==> src/rtl/clk_div_gen.sv <==
// Multi-channel programmable clock divider / tick-strobe generator.
// Each channel divides clk by a run-time divisor, with deferred reloads, graceful stop and global restart.
module clk_div_gen #(
  parameter int NUM_CH   = 3,
  parameter int CNT_W    = 8,
  parameter int DIV_INIT = 2
) (
  input  logic                    clk,
  input  logic                    rst,
  input  logic [NUM_CH-1:0]       en,
  input  logic [NUM_CH*CNT_W-1:0] div_in,
  input  logic [NUM_CH-1:0]       div_load,
  input  logic                    sync_restart,
  output logic [NUM_CH-1:0]       clk_out,
  output logic [NUM_CH-1:0]       tick,
  output logic [NUM_CH-1:0]       active
);

  function automatic logic [CNT_W-1:0] clamp_div(input logic [CNT_W-1:0] v);
    logic [CNT_W-1:0] r;
    if (v < CNT_W'(2)) begin
      r = CNT_W'(2);
    end else begin
      r = v;
    end
    return r;
  endfunction

  localparam logic [CNT_W-1:0] DIV_RST = clamp_div(CNT_W'(DIV_INIT));

  logic [CNT_W-1:0]  cnt_q      [NUM_CH];
  logic [CNT_W-1:0]  cnt_d      [NUM_CH];
  logic [CNT_W-1:0]  div_q      [NUM_CH];
  logic [CNT_W-1:0]  div_d      [NUM_CH];
  logic [CNT_W-1:0]  pend_q     [NUM_CH];
  logic [CNT_W-1:0]  pend_d     [NUM_CH];
  logic [CNT_W-1:0]  din_s      [NUM_CH];
  logic [CNT_W-1:0]  next_div_s [NUM_CH];
  logic [NUM_CH-1:0] last_s;
  logic [NUM_CH-1:0] pend_v_q;
  logic [NUM_CH-1:0] pend_v_d;
  logic [NUM_CH-1:0] run_q;
  logic [NUM_CH-1:0] run_d;
  logic [NUM_CH-1:0] clk_out_q;
  logic [NUM_CH-1:0] clk_out_d;
  logic [NUM_CH-1:0] tick_q;
  logic [NUM_CH-1:0] tick_d;
  logic [NUM_CH-1:0] active_q;
  logic [NUM_CH-1:0] active_d;

  // Per-channel next-state: restart, idle and period boundary all start a fresh period.
  always_comb begin
    for (int i = 0; i < NUM_CH; i++) begin
      din_s[i]    = clamp_div(div_in[i*CNT_W +: CNT_W]);
      last_s[i]   = (cnt_q[i] == (div_q[i] - CNT_W'(1)));
      pend_d[i]   = pend_q[i];
      pend_v_d[i] = pend_v_q[i];

      // A same-cycle load wins over an older pending value.
      if (div_load[i]) begin
        next_div_s[i] = din_s[i];
      end else if (pend_v_q[i]) begin
        next_div_s[i] = pend_q[i];
      end else begin
        next_div_s[i] = div_q[i];
      end

      // A running channel with en low is draining; it only stops when its period ends.
      if (sync_restart || !run_q[i] || last_s[i]) begin
        cnt_d[i]    = {CNT_W{1'b0}};
        run_d[i]    = en[i];
        div_d[i]    = next_div_s[i];
        pend_v_d[i] = 1'b0;
      end else begin
        cnt_d[i] = cnt_q[i] + CNT_W'(1);
        run_d[i] = 1'b1;
        div_d[i] = div_q[i];
        if (div_load[i]) begin
          pend_d[i]   = din_s[i];
          pend_v_d[i] = 1'b1;
        end else begin
          pend_d[i]   = pend_q[i];
          pend_v_d[i] = pend_v_q[i];
        end
      end

      clk_out_d[i] = run_d[i] && (cnt_d[i] < (div_d[i] >> 1));
      tick_d[i]    = run_d[i] && (cnt_d[i] == (div_d[i] - CNT_W'(1)));
      active_d[i]  = run_d[i];
    end
  end

  // State and output registers with synchronous reset.
  always_ff @(posedge clk) begin
    if (rst) begin
      for (int i = 0; i < NUM_CH; i++) begin
        cnt_q[i]  <= {CNT_W{1'b0}};
        div_q[i]  <= DIV_RST;
        pend_q[i] <= DIV_RST;
      end
      pend_v_q  <= {NUM_CH{1'b0}};
      run_q     <= {NUM_CH{1'b0}};
      clk_out_q <= {NUM_CH{1'b0}};
      tick_q    <= {NUM_CH{1'b0}};
      active_q  <= {NUM_CH{1'b0}};
    end else begin
      for (int i = 0; i < NUM_CH; i++) begin
        cnt_q[i]  <= cnt_d[i];
        div_q[i]  <= div_d[i];
        pend_q[i] <= pend_d[i];
      end
      pend_v_q  <= pend_v_d;
      run_q     <= run_d;
      clk_out_q <= clk_out_d;
      tick_q    <= tick_d;
      active_q  <= active_d;
    end
  end

  assign clk_out = clk_out_q;
  assign tick    = tick_q;
  assign active  = active_q;

endmodule

==> config.mk <==
export PLATFORM = asap7
export DESIGN_NAME = clk_div_gen
export DESIGN_NICKNAME = d
export VERILOG_FILES = /design/src/rtl/clk_div_gen.sv
export SDC_FILE = /design/constraint.sdc
export NUM_CORES = 1
export LEC_CHECK = 0
export ABC_AREA = 1
export BUFFER_PORTS_ARGS = -buffer_cell BUFx4_ASAP7_75t_R
export CORE_MARGIN = 3
export CORE_UTILIZATION = 55
export CORNER = TC
export DETAILED_ROUTE_END_ITERATION = 8
export PLACE_DENSITY = 0.75
export SYNTH_ARGS = -nofsm -noshare
export SYNTH_HDL_FRONTEND = slang
export SYNTH_SLANG_ARGS = --single-unit
==> constraint.sdc <==
# times in ps, capacitances in fF
create_clock -name clk -period 690 [get_ports clk]
set_clock_uncertainty 20 [all_clocks]
set_input_delay 138 -clock clk [delete_from_list [all_inputs] [get_ports clk]]
set_output_delay 138 -clock clk [all_outputs]
set_load 0.5 [all_outputs]
; ---- Word-level counts from Yosys, hierarchy flattened
; Memories as Yosys holds them, arrays and structs flattened.
; Index checks and enable logic that the tools add are counted.
[totals]
register_bits = 12
n_memories = 3
wordCells = 93
input_bits = 33
mem_bits_rw = 72
[memory_table]
columns = memory, words, width, rd, rd_ports_with_merged_regs, wr, line_no
row1 = cnt_q, 3, 8, 3, 0, 3, 31  ; logic [CNT_W-1:0] cnt_q [NUM_CH];
row2 = div_q, 3, 8, 3, 0, 3, 33  ; logic [CNT_W-1:0] div_q [NUM_CH];
row3 = pend_q, 3, 8, 3, 0, 3, 35  ; logic [CNT_W-1:0] pend_q [NUM_CH];
[classes]
reduce_logical = 18
n_lt_le_gt_ge = 6
n_eq_ne = 6
mux = 36
n_bitwise = 9
add_sub_neg = 9
[op_table]
columns = op, n
row1 = two-way mux 8 bit, 30
row2 = == test 8 bit, 6
row3 = "subtractor 8 x 1 -> 8 bit, second input constant", 6
row4 = "adder 8 x 1 -> 8 bit, second input constant", 3
row5 = "less-than comparator 8 x 2 -> 1 bit, second input constant", 3
row6 = less-than comparator 8 x 7 -> 1 bit, 3
row7 = OR 1 bit, 9
row8 = logical AND 1 bit, 6
row9 = logical OR 1 bit, 6
row10 = two-way mux 1 bit, 6
row11 = OR reduction 2 bit, 3
row12 = zero test 1 bit, 3

; ---- Longest topological paths before layout
; Gate-level depths: netlist (run 1).
[depth]
depth_word = 7
depth_mapped = 21
depth_no_buf = 20

; ---- Worst setup path before layout (run 1)
; No wires, ideal clock.
[synth_path]
path_kind = register to register
start = mem div_q[2][0], in the netlist div_q[0][16]
end = reg tick_q[2], in the netlist tick[2]
path_stages_with_launch = 19
arrival_time_ps = 457.6
path_buffers = 0
slack_ps = 192.1
synth_period_minus_slack_ps = 497.9
setup_time_ps = 20.3
path_cell_list = DFFHQNx1 > NAND2x2 > NOR2x1 > NAND2x2 > NOR2x1 > NAND2x1 > OAI21x1 > NAND2x1 > NOR2x1 > AOI21x1 > NAND2x1 > NAND2x1 > NAND2x1 > NOR2x2 > AND2x2 > NOR2x1 > XOR2x2 > NAND3x1 > NOR2x1
[synth_lines]
columns = element, line_no
row1 = "start, declared", 33
row2 = "end signal, assigned", 104  ; tick_q <= {NUM_CH{1'b0}};
row3 = "end signal, assigned", 115  ; tick_q <= tick_d;
row4 = "end, declared", 46  ; logic [NUM_CH-1:0] tick_q;

==> results of run 1 <==
sequential cells by signal, summed over array words and instances (netlist names):
register / flops
div_q: 24
active: 3
cnt_q: 24
pend_q: 24
pend_v_q: 3
clk_out: 3
tick: 3
worst max-delay path by stage:
stage                      start       to  slack [ps]  depth (start not counted)
floorplan           div_q[0][16]  tick[2]         192                         18
global placement    sync_restart  tick[2]         123                         14
detailed placement  div_q[0][16]  tick[2]         115                         19
CTS                 div_q[0][16]  tick[2]         116                         19
global route        div_q[0][16]  tick[2]          90                         19
finish              div_q[0][16]  tick[2]         114                         19
final cells by class:
class / count / area, sq um / area share, %
multi-input cells: 621 / 66.2 / 62.0
flip-flops and latches: 84 / 24.5 / 22.9
inverters: 145 / 6.47 / 6.06
repair buffers: 48 / 4.80 / 4.49
well taps: 96 / 2.80 / 2.62
clock buffers: 13 / 1.75 / 1.64
clock inverters: 3 / 0.292 / 0.273
logic make-up after synthesis:
group / share of synthesized area [%]
buf+inv: 8.90
xor+xnor: 7.47
simple gates: 36.7
compound gates: 22.0
flops: 24.6
fa+ha+maj: 0.395
worst max-delay path: stages, from the launching register on:
cell      delay (ps)
DFFHQNx1          75
NAND2x2           30
NOR2x1            26
NAND2x2           20
NOR2x1            19
NAND2x1           18
OAI21x1           14
NAND2x1           20
NOR2x1            15
AOI21x1           37
BUFx3             54
NAND2x1           17
NAND2x1           29
INVx1             32
NOR2x2            32
AND2x2            29
NOR2x1            12
XOR2x2            35
NAND3x1           11
NOR2x1            11
layer usage:
metal	vias up	wire length, um
M7	-	0
M6	0	0
M3	226	848
M1	2848	-
M4	47	117
M5	0	74
M2	3584	740
power groups by stage:
| stage | Combinational (W) | Sequential [W] | Clock (W) |
|---|---|---|---|
| 3_5_place_dp | 0.000124 | 0.000164 | 0 |
| 4_1_cts | 0.000124 | 0.000158 | 0.000106 |
| 6_report | 0.000123 | 0.000157 | 0.000104 |
| 2_1_floorplan | 0.000110 | 0.000162 | 0 |
| 5_1_grt | 0.000130 | 0.000158 | 0.000110 |
| 3_3_place_gp | 0.000123 | 0.000164 | 0 |
Yosys cell counts:
| cell type | count |
|---|---|
| AND2x2 | 64 |
| AND3x1 | 19 |
| AO21x1 | 49 |
| AO221x1 | 1 |
| AO22x1 | 3 |
| AOI211x1 | 1 |
| AOI21x1 | 28 |
| AOI221x1 | 5 |
| AOI22x1 | 2 |
| BUFx2 | 22 |
| BUFx3 | 4 |
| BUFx6f | 3 |
| DFFHQNx1 | 84 |
| INVx1 | 136 |
| INVx2 | 9 |
| MAJx2 | 3 |
| NAND2x1 | 112 |
| NAND2x2 | 6 |
| NAND3x1 | 19 |
| NAND3x2 | 1 |
| NOR2x1 | 109 |
| NOR2x2 | 2 |
| NOR3x1 | 17 |
| NOR3x2 | 1 |
| OA211x2 | 24 |
| OA21x2 | 17 |
| OA22x2 | 6 |
| OAI21x1 | 59 |
| OR2x2 | 1 |
| OR3x1 | 24 |
| OR4x1 | 2 |
| XNOR2x2 | 7 |
| XOR2x1 | 4 |
| XOR2x2 | 35 |
metrics by stage:
stage | util (%) | cells | worst slack [ps]
after floorplan | - | 879 | 192
after global placement | 60.4 | 994 | 123
after detailed placement | 60.4 | 994 | 115
after CTS | 61.5 | 1010 | 116
after global routing | 61.5 | 1010 | 89.7
final | 61.5 | 1010 | 114
==> qor.csv, run 1 <==
stage;metric;value;unit
run;maxCapViolations;0;
clock_network;clk_pin_slew;28;ps
global_route;grt_pass1_vias;6188;
placed_design;place_congestion;0.551;
synth;synth_area;99.6;sq um
timing;setup_viol;0;
synth;ys_ff_latch;84;
clock_network;htree_levels;3;
hold_path;hold_start;pend_q[0][17];
placed_design;dp_hpwl;1.42;mm
critical_path;worstPathArrival;611;ps
power;p_per_area;3610;nW/um^2
power;clkPwrFrac;27.1;%
timing;relSlewSlack;62.2;%
synth;synth_cells;879;
power;fin_total_pwr;0.000385;W
detailed_routing;drt-wirelength-per-cell;1.76;um
cells_and_area;num-fill-cells;966;
timing;rsz0062_at_grt;no;
hold_path;holdPathStages;1;
clock_network;cts_buffer_depth;2;
cells_and_area;drive_above_1_share;26.3;%
cells_and_area;area_growth;7.28;%
power;peakVddDrop;0.00139;V
global_route;track_usage;5.69;%
placed_design;postPlaceCellArea;105;sq um
cells_and_area;fin_nets;942;
synth;yosysTopAreaCellShare;24.6;%
detailed_routing;totalWireLength;1.78;mm
clock_network;tritoncts;done;
cells_and_area;mostFrequentLayoutCell;INVx1;
detailed_routing;drc;0;
cells_and_area;diodes;0;
detailed_routing;dr.first_iter.drc_count;132;
global_route;overflow;0;
power;swShare;33.9;%
timing;whs;33.7;ps
clock_network;cts_buffers;9;
timing;finalHoldViolCount;0;
power;p_int;0.000254;W
power;p_leak;88.4;nW
timing;tightestPinTransition;121;ps
critical_path;crit_type;reg2reg;
synth;ys.warnings.count;4;
detailed_routing;drt-vias-per-instance;6.64;
global_route;grtUsagem3;11.1;%
critical_path;crit_required;725;ps
timing;slew_viol_final;0;
clock_network;post-cts-setup-buffers;0;
critical_path;reg2reg_setup_slack;114;ps
floorplan;core;174;sq um
timing;fin_crit_sh;83.5;%
critical_path;crit_path_end_kind;register;
synth;syn_area_per_cell;0.113;sq um
global_route;grt_pass1_wl;2.90;mm
hold_path;hold_path_class;reg2reg;
critical_path;cp_max_fo;19;
clock_network;cts.repair.resized;0;
clock_network;clk-insertion-delay-late;67;ps
critical_path;r2r_start;div_q[0][16];
synth;yosys.area.top_type;DFFHQNx1;
floorplan;die_area;378;sq um
status;outcome;complete, no violations;
clock_network;clkSinkCount;84;
critical_path;start_kind;register;
floorplan;dieWidth;19.5;um
clock_network;cts_hold_buf;0;
floorplan;io_pins;42;
power;p_sw;0.000131;W
synth;yosysSeqAreaShare;24.6;%
synth;synth_area_leaders;DFFHQNx1 25%, NAND2x1 9.8%, NOR2x1 9.6%, OAI21x1 6.9%, INVx1 6.0%;
power;combPwrFrac;32.0;%
floorplan;start_util;57.4;%
global_route;busiest_layer;M2;
placed_design;io_buffers;41;
timing;tns;0;ps
global_route;grtUsagem2;13.0;%
critical_path;rr_worst_depth;19;
timing;min_period;576;ps
cells_and_area;stdcell_area;107;sq um
synth;syn_nets;912;
detailed_routing;drt_pre_antenna_iters;4;
detailed_routing;ant_nets;0;
global_route;grt_max_degree;33;
clock_network;clockRootBuffer;BUFx4;
timing;fmax;1740;MHz
cells_and_area;mostFrequentLayoutCells;136 x INVx1, 112 x NAND2x1, 109 x NOR2x1, 84 x DFFHQNx1, 64 x AND2x2;
detailed_routing;routed-via-count;6705;
hold_path;min_to;pend_q[0][17];
synth;ys_types;34;
floorplan;die_h;19.5;um
global_route;use_m4;1.31;%
critical_path;reg2reg_to;tick[2];
floorplan;rows;48;
power;seqPwrFrac;40.9;%
Power figures use the tool's default switching activity.
==> inputs of run 2 (changes only) <==
--- a/config.mk
+++ b/config.mk
@@ -5,7 +5,7 @@
 export SDC_FILE = /design/constraint.sdc
 export NUM_CORES = 1
 export LEC_CHECK = 0
-export ABC_AREA = 1
+export ABC_AREA = 0
 export BUFFER_PORTS_ARGS = -buffer_cell BUFx4_ASAP7_75t_R
 export CORE_MARGIN = 3
 export CORE_UTILIZATION = 55
==> constraint.sdc (replaced) <==
# times in ps, capacitances in fF
create_clock -name clk -period 580 [get_ports clk]
set_clock_uncertainty 20 [all_clocks]
set_input_delay 116 -clock clk [delete_from_list [all_inputs] [get_ports clk]]
set_output_delay 116 -clock clk [all_outputs]
set_load 0.5 [all_outputs]
==> qor.csv, run 2 <==
stage;metric;value;unit;change
status;outcome;complete, no violations;;
floorplan;rows;48;;unchanged
critical_path;reg2reg_to;tick[1];;
cells_and_area;diodes;0;;unchanged
clock_network;htree_levels;3;;unchanged
detailed_routing;routed-via-count;7266;;+8.4%
synth;synth_common_cells;84 x DFFHQNx1, 74 x NAND2x1, 65 x INVx1;;
cells_and_area;mostFrequentLayoutCell;DFFHQNx1;;
cells_and_area;reg.largest.list;cnt_q x24, div_q x24, pend_q x24;;
clock_network;cts.repair.resized;0;;unchanged
cells_and_area;mostFrequentLayoutCells;84 x DFFHQNx1, 74 x NAND2x1, 64 x INVx1, 53 x OA211x2, 50 x BUFx4;;
placed_design;dp_hpwl;1.58;mm;+11%
timing;slew_viol_final;0;;unchanged
critical_path;worstPathArrival;569;ps;-42 ps
synth;async_flop_share;0;%;unchanged
critical_path;crit_required;622;ps;-103 ps
critical_path;cp_cell_sequence;AND4x1 > XNOR2x2 > AOI211x1 > AND4x2 > NOR2x2 > BUFx3 > AND3x1 > AO21x1 > OA21x2 > AO22x1 > OA211x2;;
power;p_leak;91.8;nW;+3.8%
floorplan;dieWidth;19.4;um;about the same
synth;synth_cells;797;;-9.3%
global_route;grt_pass1_vias;6765;;+9.3%
timing;tns;0;ps;unchanged
critical_path;reg2reg_setup_slack;53;ps;-61 ps
detailed_routing;drt_pre_antenna_iters;5;;+1
timing;fmax;1900;MHz;+9.3%
detailed_routing;ant_nets;0;;unchanged
timing;relSlewSlack;48.7;%;-14 points
power;peakVddDrop;0.00146;V;+5.2%
placed_design;dp_cells;894;;-10%
critical_path;crit_cells;11;;-8
critical_path;crit_type;reg2reg;;
synth;yosys.area.top_type;DFFHQNx1;;
critical_path;rr_worst_depth;11;;-8
clock_network;cts_buffer_depth;2;;unchanged
power;clkPwrFrac;30.5;%;+3.4 points
cells_and_area;fin_cells;910;;-9.9%
critical_path;crit_path_end_kind;register;;
floorplan;start_util;57.3;%;-0.075 points
clock_network;clockRootBuffer;BUFx4;;
power;fin_total_pwr;0.000474;W;+23%
power;p_int;0.000330;W;+30%
power;swShare;30.3;%;-3.6 points
detailed_routing;drt-vias-per-instance;7.98;;+20%
floorplan;die_h;19.4;um;about the same
timing;min_period;527;ps;-48.8 ps
global_route;grt_pass1_wl;3.27;mm;+13%
critical_path;cp_max_fo;22;;+3
power;p_per_area;4490;nW/um^2;+25%
synth;yosysTopAreaCellShare;24.6;%;+0.032 points
cells_and_area;area_growth;6.23;%;
floorplan;core;174;sq um;unchanged
clock_network;clkSinkCount;84;;unchanged
critical_path;start_kind;register;;
timing;finalHoldViolCount;0;;unchanged
timing;fin_ws;52.5;ps;-61.2 ps
synth;synth_flop_cell;DFFHQNx1;;
floorplan;io_pins;42;;unchanged
placed_design;io_buffers;41;;unchanged
critical_path;crit_buf_inv;1;;-1
synth;ys_ff_latch;84;;unchanged
placed_design;place_congestion;0.576;;+4.5%
cells_and_area;drive_above_1_share;37.7;%;+11 points
hold_path;holdPathStages;2;;+1
critical_path;cp_top_family;simple AND/OR/NAND/NOR gates;;
synth;syn_area_per_cell;0.125;sq um;+10%
floorplan;die_area;378;sq um;about the same
detailed_routing;totalWireLength;2.04;mm;+15%
synth;synth_area_leaders;DFFHQNx1 25%, XNOR2x2 6.8%, NAND2x1 6.5%, OA211x2 6.2%, OR3x1 4.3%;;
timing;rsz0062_at_grt;no;;
critical_path;worst_path_max_delay_cell;DFFHQNx1;;
power;combPwrFrac;29.5;%;-2.5 points
power;p_sw;0.000144;W;+10%
cells_and_area;post-route-util;60.9;%;-0.68 points
clock_network;cts_hold_buf;0;;unchanged
critical_path;r2r_start;div_q[0][8];;
critical_path;slowest_delay;94;ps;+18 ps
hold_path;hold_start;pend_q[0][17];;
placed_design;dp_slack;59.0;ps;-56.0 ps
synth;ys.warnings.count;4;;unchanged
detailed_routing;drt-wirelength-per-cell;2.24;um;+27%
power;seqPwrFrac;40.0;%;-0.9 points
detailed_routing;drc;0;;unchanged
synth;synth_most_common_cell;DFFHQNx1;;
hold_path;min_to;pend_q[0][17];;
clock_network;tritoncts;done;;
clock_network;clk-insertion-delay-late;67;ps;about the same
cells_and_area;fin_nets;842;;-11%
synth;syn_nets;830;;-9.0%
clock_network;cts_buffers;9;;unchanged
synth;yosysSeqAreaShare;24.6;%;+0.032 points
synth;ys_types;46;;+35%
global_route;grt_max_degree;45;;+36%
synth;synth_area;99.4;sq um;-0.13%
global_route;track_usage;6.39;%;+0.70 points
timing;fin_crit_sh;90.9;%;+7.4 points
detailed_routing;dr.first_iter.drc_count;176;;+33%
hold_path;hold_path_class;reg2reg;;
timing;tightestPinTransition;164;ps;+43.3 ps
run;maxCapViolations;0;;unchanged
clock_network;clk_pin_slew;29;ps;about the same
timing;setup_viol;0;;unchanged
global_route;overflow;0;;unchanged
clock_network;post-cts-setup-buffers;0;;unchanged
[run 2: cell type report]
type	count	area, sq um
repair buffers	52	5.15
multi-input cells	597	67.8
inverters	65	2.86
clock inverters	2	0.175
fillers	866	67.9
clock buffers	14	2.32
flip-flops and latches	84	24.5
well taps	96	2.80
[run 2: logic make-up (layout without fill, tap and decap cells)]
| family | after synthesis | count (layout) | share of synthesized area [%] |
|---|---|---|---|
| AOI/OAI and AO/OA | 213 | 213 | 26.4 |
| xor gates and xnor gates | 69 | 69 | 11.2 |
| buffers and inverters | 116 | 133 | 7.14 |
| DFF | 84 | 84 | 24.6 |
| and+or+nand+nor | 313 | 313 | 30.4 |
| adders and majority gates | 2 | 2 | 0.264 |
[run 2: worst max-delay path by stage]
stage	to	from	slack, ps
2_1_floorplan	tick[1]	div_in[9]	102
3_3_place_gp	tick[0]	div_q[0][1]	68
3_5_place_dp	tick[0]	div_q[0][1]	59
4_1_cts	tick[0]	div_q[0][1]	59
5_1_grt	tick[0]	div_q[0][1]	42
6_report	tick[1]	div_q[0][8]	53
[run 2: per-stage QoR]
stage / cell area [sq um] / hold WS [ps]
2_1_floorplan: 99.4 / 42.2
3_3_place_gp: 103 / 44.5
3_5_place_dp: 103 / 45.5
4_1_cts: 106 / 45.4
5_1_grt: 106 / 47.7
6_report: 106 / 45.4
[run 2: worst min-delay path, stage by stage (launching register included)]
cell and delay, ps:
DFFHQNx1 55, AO21x1 20, NAND2x1 8
[run 2: metal layers]
metal  share of wire, %  vias up  wire (um)  track usage, %
M6                    0        0          0               0
M4                  8.5       70        174            1.53
M2                   36     3915        743            13.7
M5                  3.8        0         77            2.09
M3                   51      429       1050            13.4
M7                    0        -          0               0
M1                    -     2852          -               -
[run 2: power groups by stage]
stage	sequential (W)	combinational [W]	clock [W]
finish	0.000189	0.000140	0.000145
global route	0.000190	0.000145	0.000151
CTS	0.000189	0.000139	0.000146
detailed placement	0.000197	0.000139	0
global placement	0.000196	0.000137	0
floorplan	0.000192	0.000126	0
==> inputs of run 3 (changes only) <==
--- a/config.mk
+++ b/config.mk
@@ -8,10 +8,10 @@
 export ABC_AREA = 0
 export BUFFER_PORTS_ARGS = -buffer_cell BUFx4_ASAP7_75t_R
 export CORE_MARGIN = 3
-export CORE_UTILIZATION = 55
+export CORE_UTILIZATION = 60
 export CORNER = TC
 export DETAILED_ROUTE_END_ITERATION = 8
-export PLACE_DENSITY = 0.75
+export PLACE_DENSITY = 0.81
 export SYNTH_ARGS = -nofsm -noshare
 export SYNTH_HDL_FRONTEND = slang
 export SYNTH_SLANG_ARGS = --single-unit
==> qor.csv, run 3 (same netlist as run 2, synthesis figures left out) <==
stage;metric;value;unit;change
timing;fin_crit_sh;92.4;%;+1.4 points
cells_and_area;area_growth;5.85;%;
clock_network;cts_hold_buf;0;;unchanged
floorplan;dieWidth;18.9;um;-2.9%
timing;relSlewSlack;48.5;%;-0.15 points
clock_network;cts_buffers;9;;unchanged
cells_and_area;mostFrequentLayoutCell;DFFHQNx1;;
floorplan;rows;46;;-4.2%
cells_and_area;fin_nets;838;;-0.48%
status;outcome;complete, no violations;;
timing;fmax;1870;MHz;-1.5%
clock_network;htree_levels;3;;unchanged
detailed_routing;totalWireLength;2.04;mm;about the same
timing;tns;0;ps;unchanged
clock_network;clk_pin_slew;28;ps;about the same
detailed_routing;ant_nets;0;;unchanged
global_route;grt_pass1_vias;6745;;-0.30%
placed_design;io_buffers;41;;unchanged
power;p_per_area;4450;nW/um^2;-0.80%
floorplan;die_area;356;sq um;-5.8%
cells_and_area;diodes;0;;unchanged
timing;finalHoldViolCount;0;;unchanged
clock_network;clkSinkCount;84;;unchanged
detailed_routing;drc;0;;unchanged
detailed_routing;routed-via-count;7303;;+0.51%
clock_network;post-cts-setup-buffers;0;;unchanged
global_route;track_usage;6.78;%;+0.39 points
timing;min_period;536;ps;+8.17 ps
placed_design;dp_hpwl;1.58;mm;-0.17%
power;p_leak;90.9;nW;-0.94%
cells_and_area;reg.largest.list;cnt_q x24, div_q x24, pend_q x24;;
critical_path;crit_type;reg2reg;;
hold_path;hold_path_class;reg2reg;;
floorplan;start_util;62.6;%;+5.3 points
floorplan;core;159;sq um;-8.4%
floorplan;io_pins;42;;unchanged
timing;rsz0062_at_grt;no;;
run;maxCapViolations;0;;unchanged
critical_path;worstPathArrival;583;ps;+14 ps
timing;setup_viol;0;;unchanged
detailed_routing;dr.first_iter.drc_count;249;;+41%
critical_path;crit_path_end_kind;register;;
cells_and_area;drive_above_1_share;37.4;%;-0.31 points
timing;slew_viol_final;0;;unchanged
cells_and_area;post-route-util;66.2;%;+5.4 points
clock_network;tritoncts;done;;
cells_and_area;mostFrequentLayoutCells;84 x DFFHQNx1, 74 x NAND2x1, 64 x INVx1, 53 x OA211x2, 50 x BUFx4;;
clock_network;cts.repair.resized;0;;unchanged
clock_network;clk-insertion-delay-late;68;ps;about the same
critical_path;start_kind;register;;
global_route;overflow;0;;unchanged
clock_network;cts_buffer_depth;2;;unchanged
critical_path;cp_max_fo;28;;+27%
detailed_routing;drt-wirelength-per-cell;2.26;um;+0.99%
floorplan;die_h;18.9;um;-2.9%
critical_path;crit_required;627;ps;+5 ps
placed_design;place_congestion;0.585;;+1.5%
global_route;grt_pass1_wl;3.28;mm;+0.37%
power;peakVddDrop;0.00142;V;-3.0%
detailed_routing;drt-vias-per-instance;8.10;;+1.4%
global_route;grt_max_degree;46;;+2.2%
clock_network;clockRootBuffer;BUFx4;;
timing;tightestPinTransition;165;ps;+0.482 ps
detailed_routing;drt_pre_antenna_iters;4;;-1
## run 3: cell types whose count changed in the layout (fill, tap and decap cells not counted)
| cell | change |
|---|---|
| BUFx3 | -4 |
| BUFx10 | -1 |
| BUFx4f | -1 |
| CKINVDCx5p33 | +1 |
| INVx3 | +1 |
| INVx5 | -1 |
| INVx6 | +1 |
## run 3: layer usage
| metal | share of wire [%] | up-vias | wire [um] | GRT usage, % |
|---|---|---|---|---|
| M6 | 0 | 0 | 0 | 0 |
| M5 | 4.5 | 0 | 92 | 2.72 |
| M1 | - | 2844 | - | - |
| M3 | 50 | 463 | 1030 | 14.0 |
| M7 | 0 | - | 0 | 0 |
| M4 | 8.6 | 59 | 175 | 1.10 |
| M2 | 37 | 3937 | 748 | 14.9 |
## run 3: final cells by class
cell class,instances,area (sq um)
Multi-Input combinational cell,597,67.8
Tap cell,92,2.68
Timing Repair Buffer,48,4.80
Clock inverter,4,0.583
Sequential cell,84,24.5
Fill cell,766,53.7
Clock buffer,12,2.00
Inverter,65,2.86
## run 3: worst paths after layout
| kind | start | to | slack [ps] | depth (start not counted) |
|---|---|---|---|---|
| worst min-delay path | pend_q[0][17] | pend_q[0][17] | 46 | 2 |
| worst max register to register | div_q[0][11] | tick[1] | 44 | 10 |
| worst max-delay path | div_q[0][11] | tick[1] | 44 | 10 |
| worst min register to register | pend_q[0][17] | pend_q[0][17] | 46 | 2 |
## run 3: per-stage QoR
step	std cells	instance area [sq um]	hold slack [ps]	setup slack, ps	total power (W)
6_report	902	105	45.9	44.4	0.000469
5_1_grt	902	105	46.9	34.5	0.000481
4_1_cts	902	105	44.5	49.5	0.000469
3_5_place_dp	886	103	44.6	51.6	0.000334
3_3_place_gp	886	103	44.7	63.6	0.000332
2_1_floorplan	797	99.4	42.2	102	0.000318
## run 3: worst max-delay path: stages (launching register included)
cell,delay [ps]
DFFHQNx1,91
AND5x2,60
AND5x2,46
OR3x2,30
AND4x2,51
NOR2x2,49
OA221x2,66
XNOR2x1,30
AND2x2,24
AO32x1,29
OA211x2,31
## run 3: power by group
part           internal, W  total (W)  leakage [nW]  switching [W]
clock network    0.0000733   0.000140          3.26      0.0000667
logic            0.0000690   0.000139          69.0      0.0000699
registers         0.000179   0.000190          18.6      0.0000103
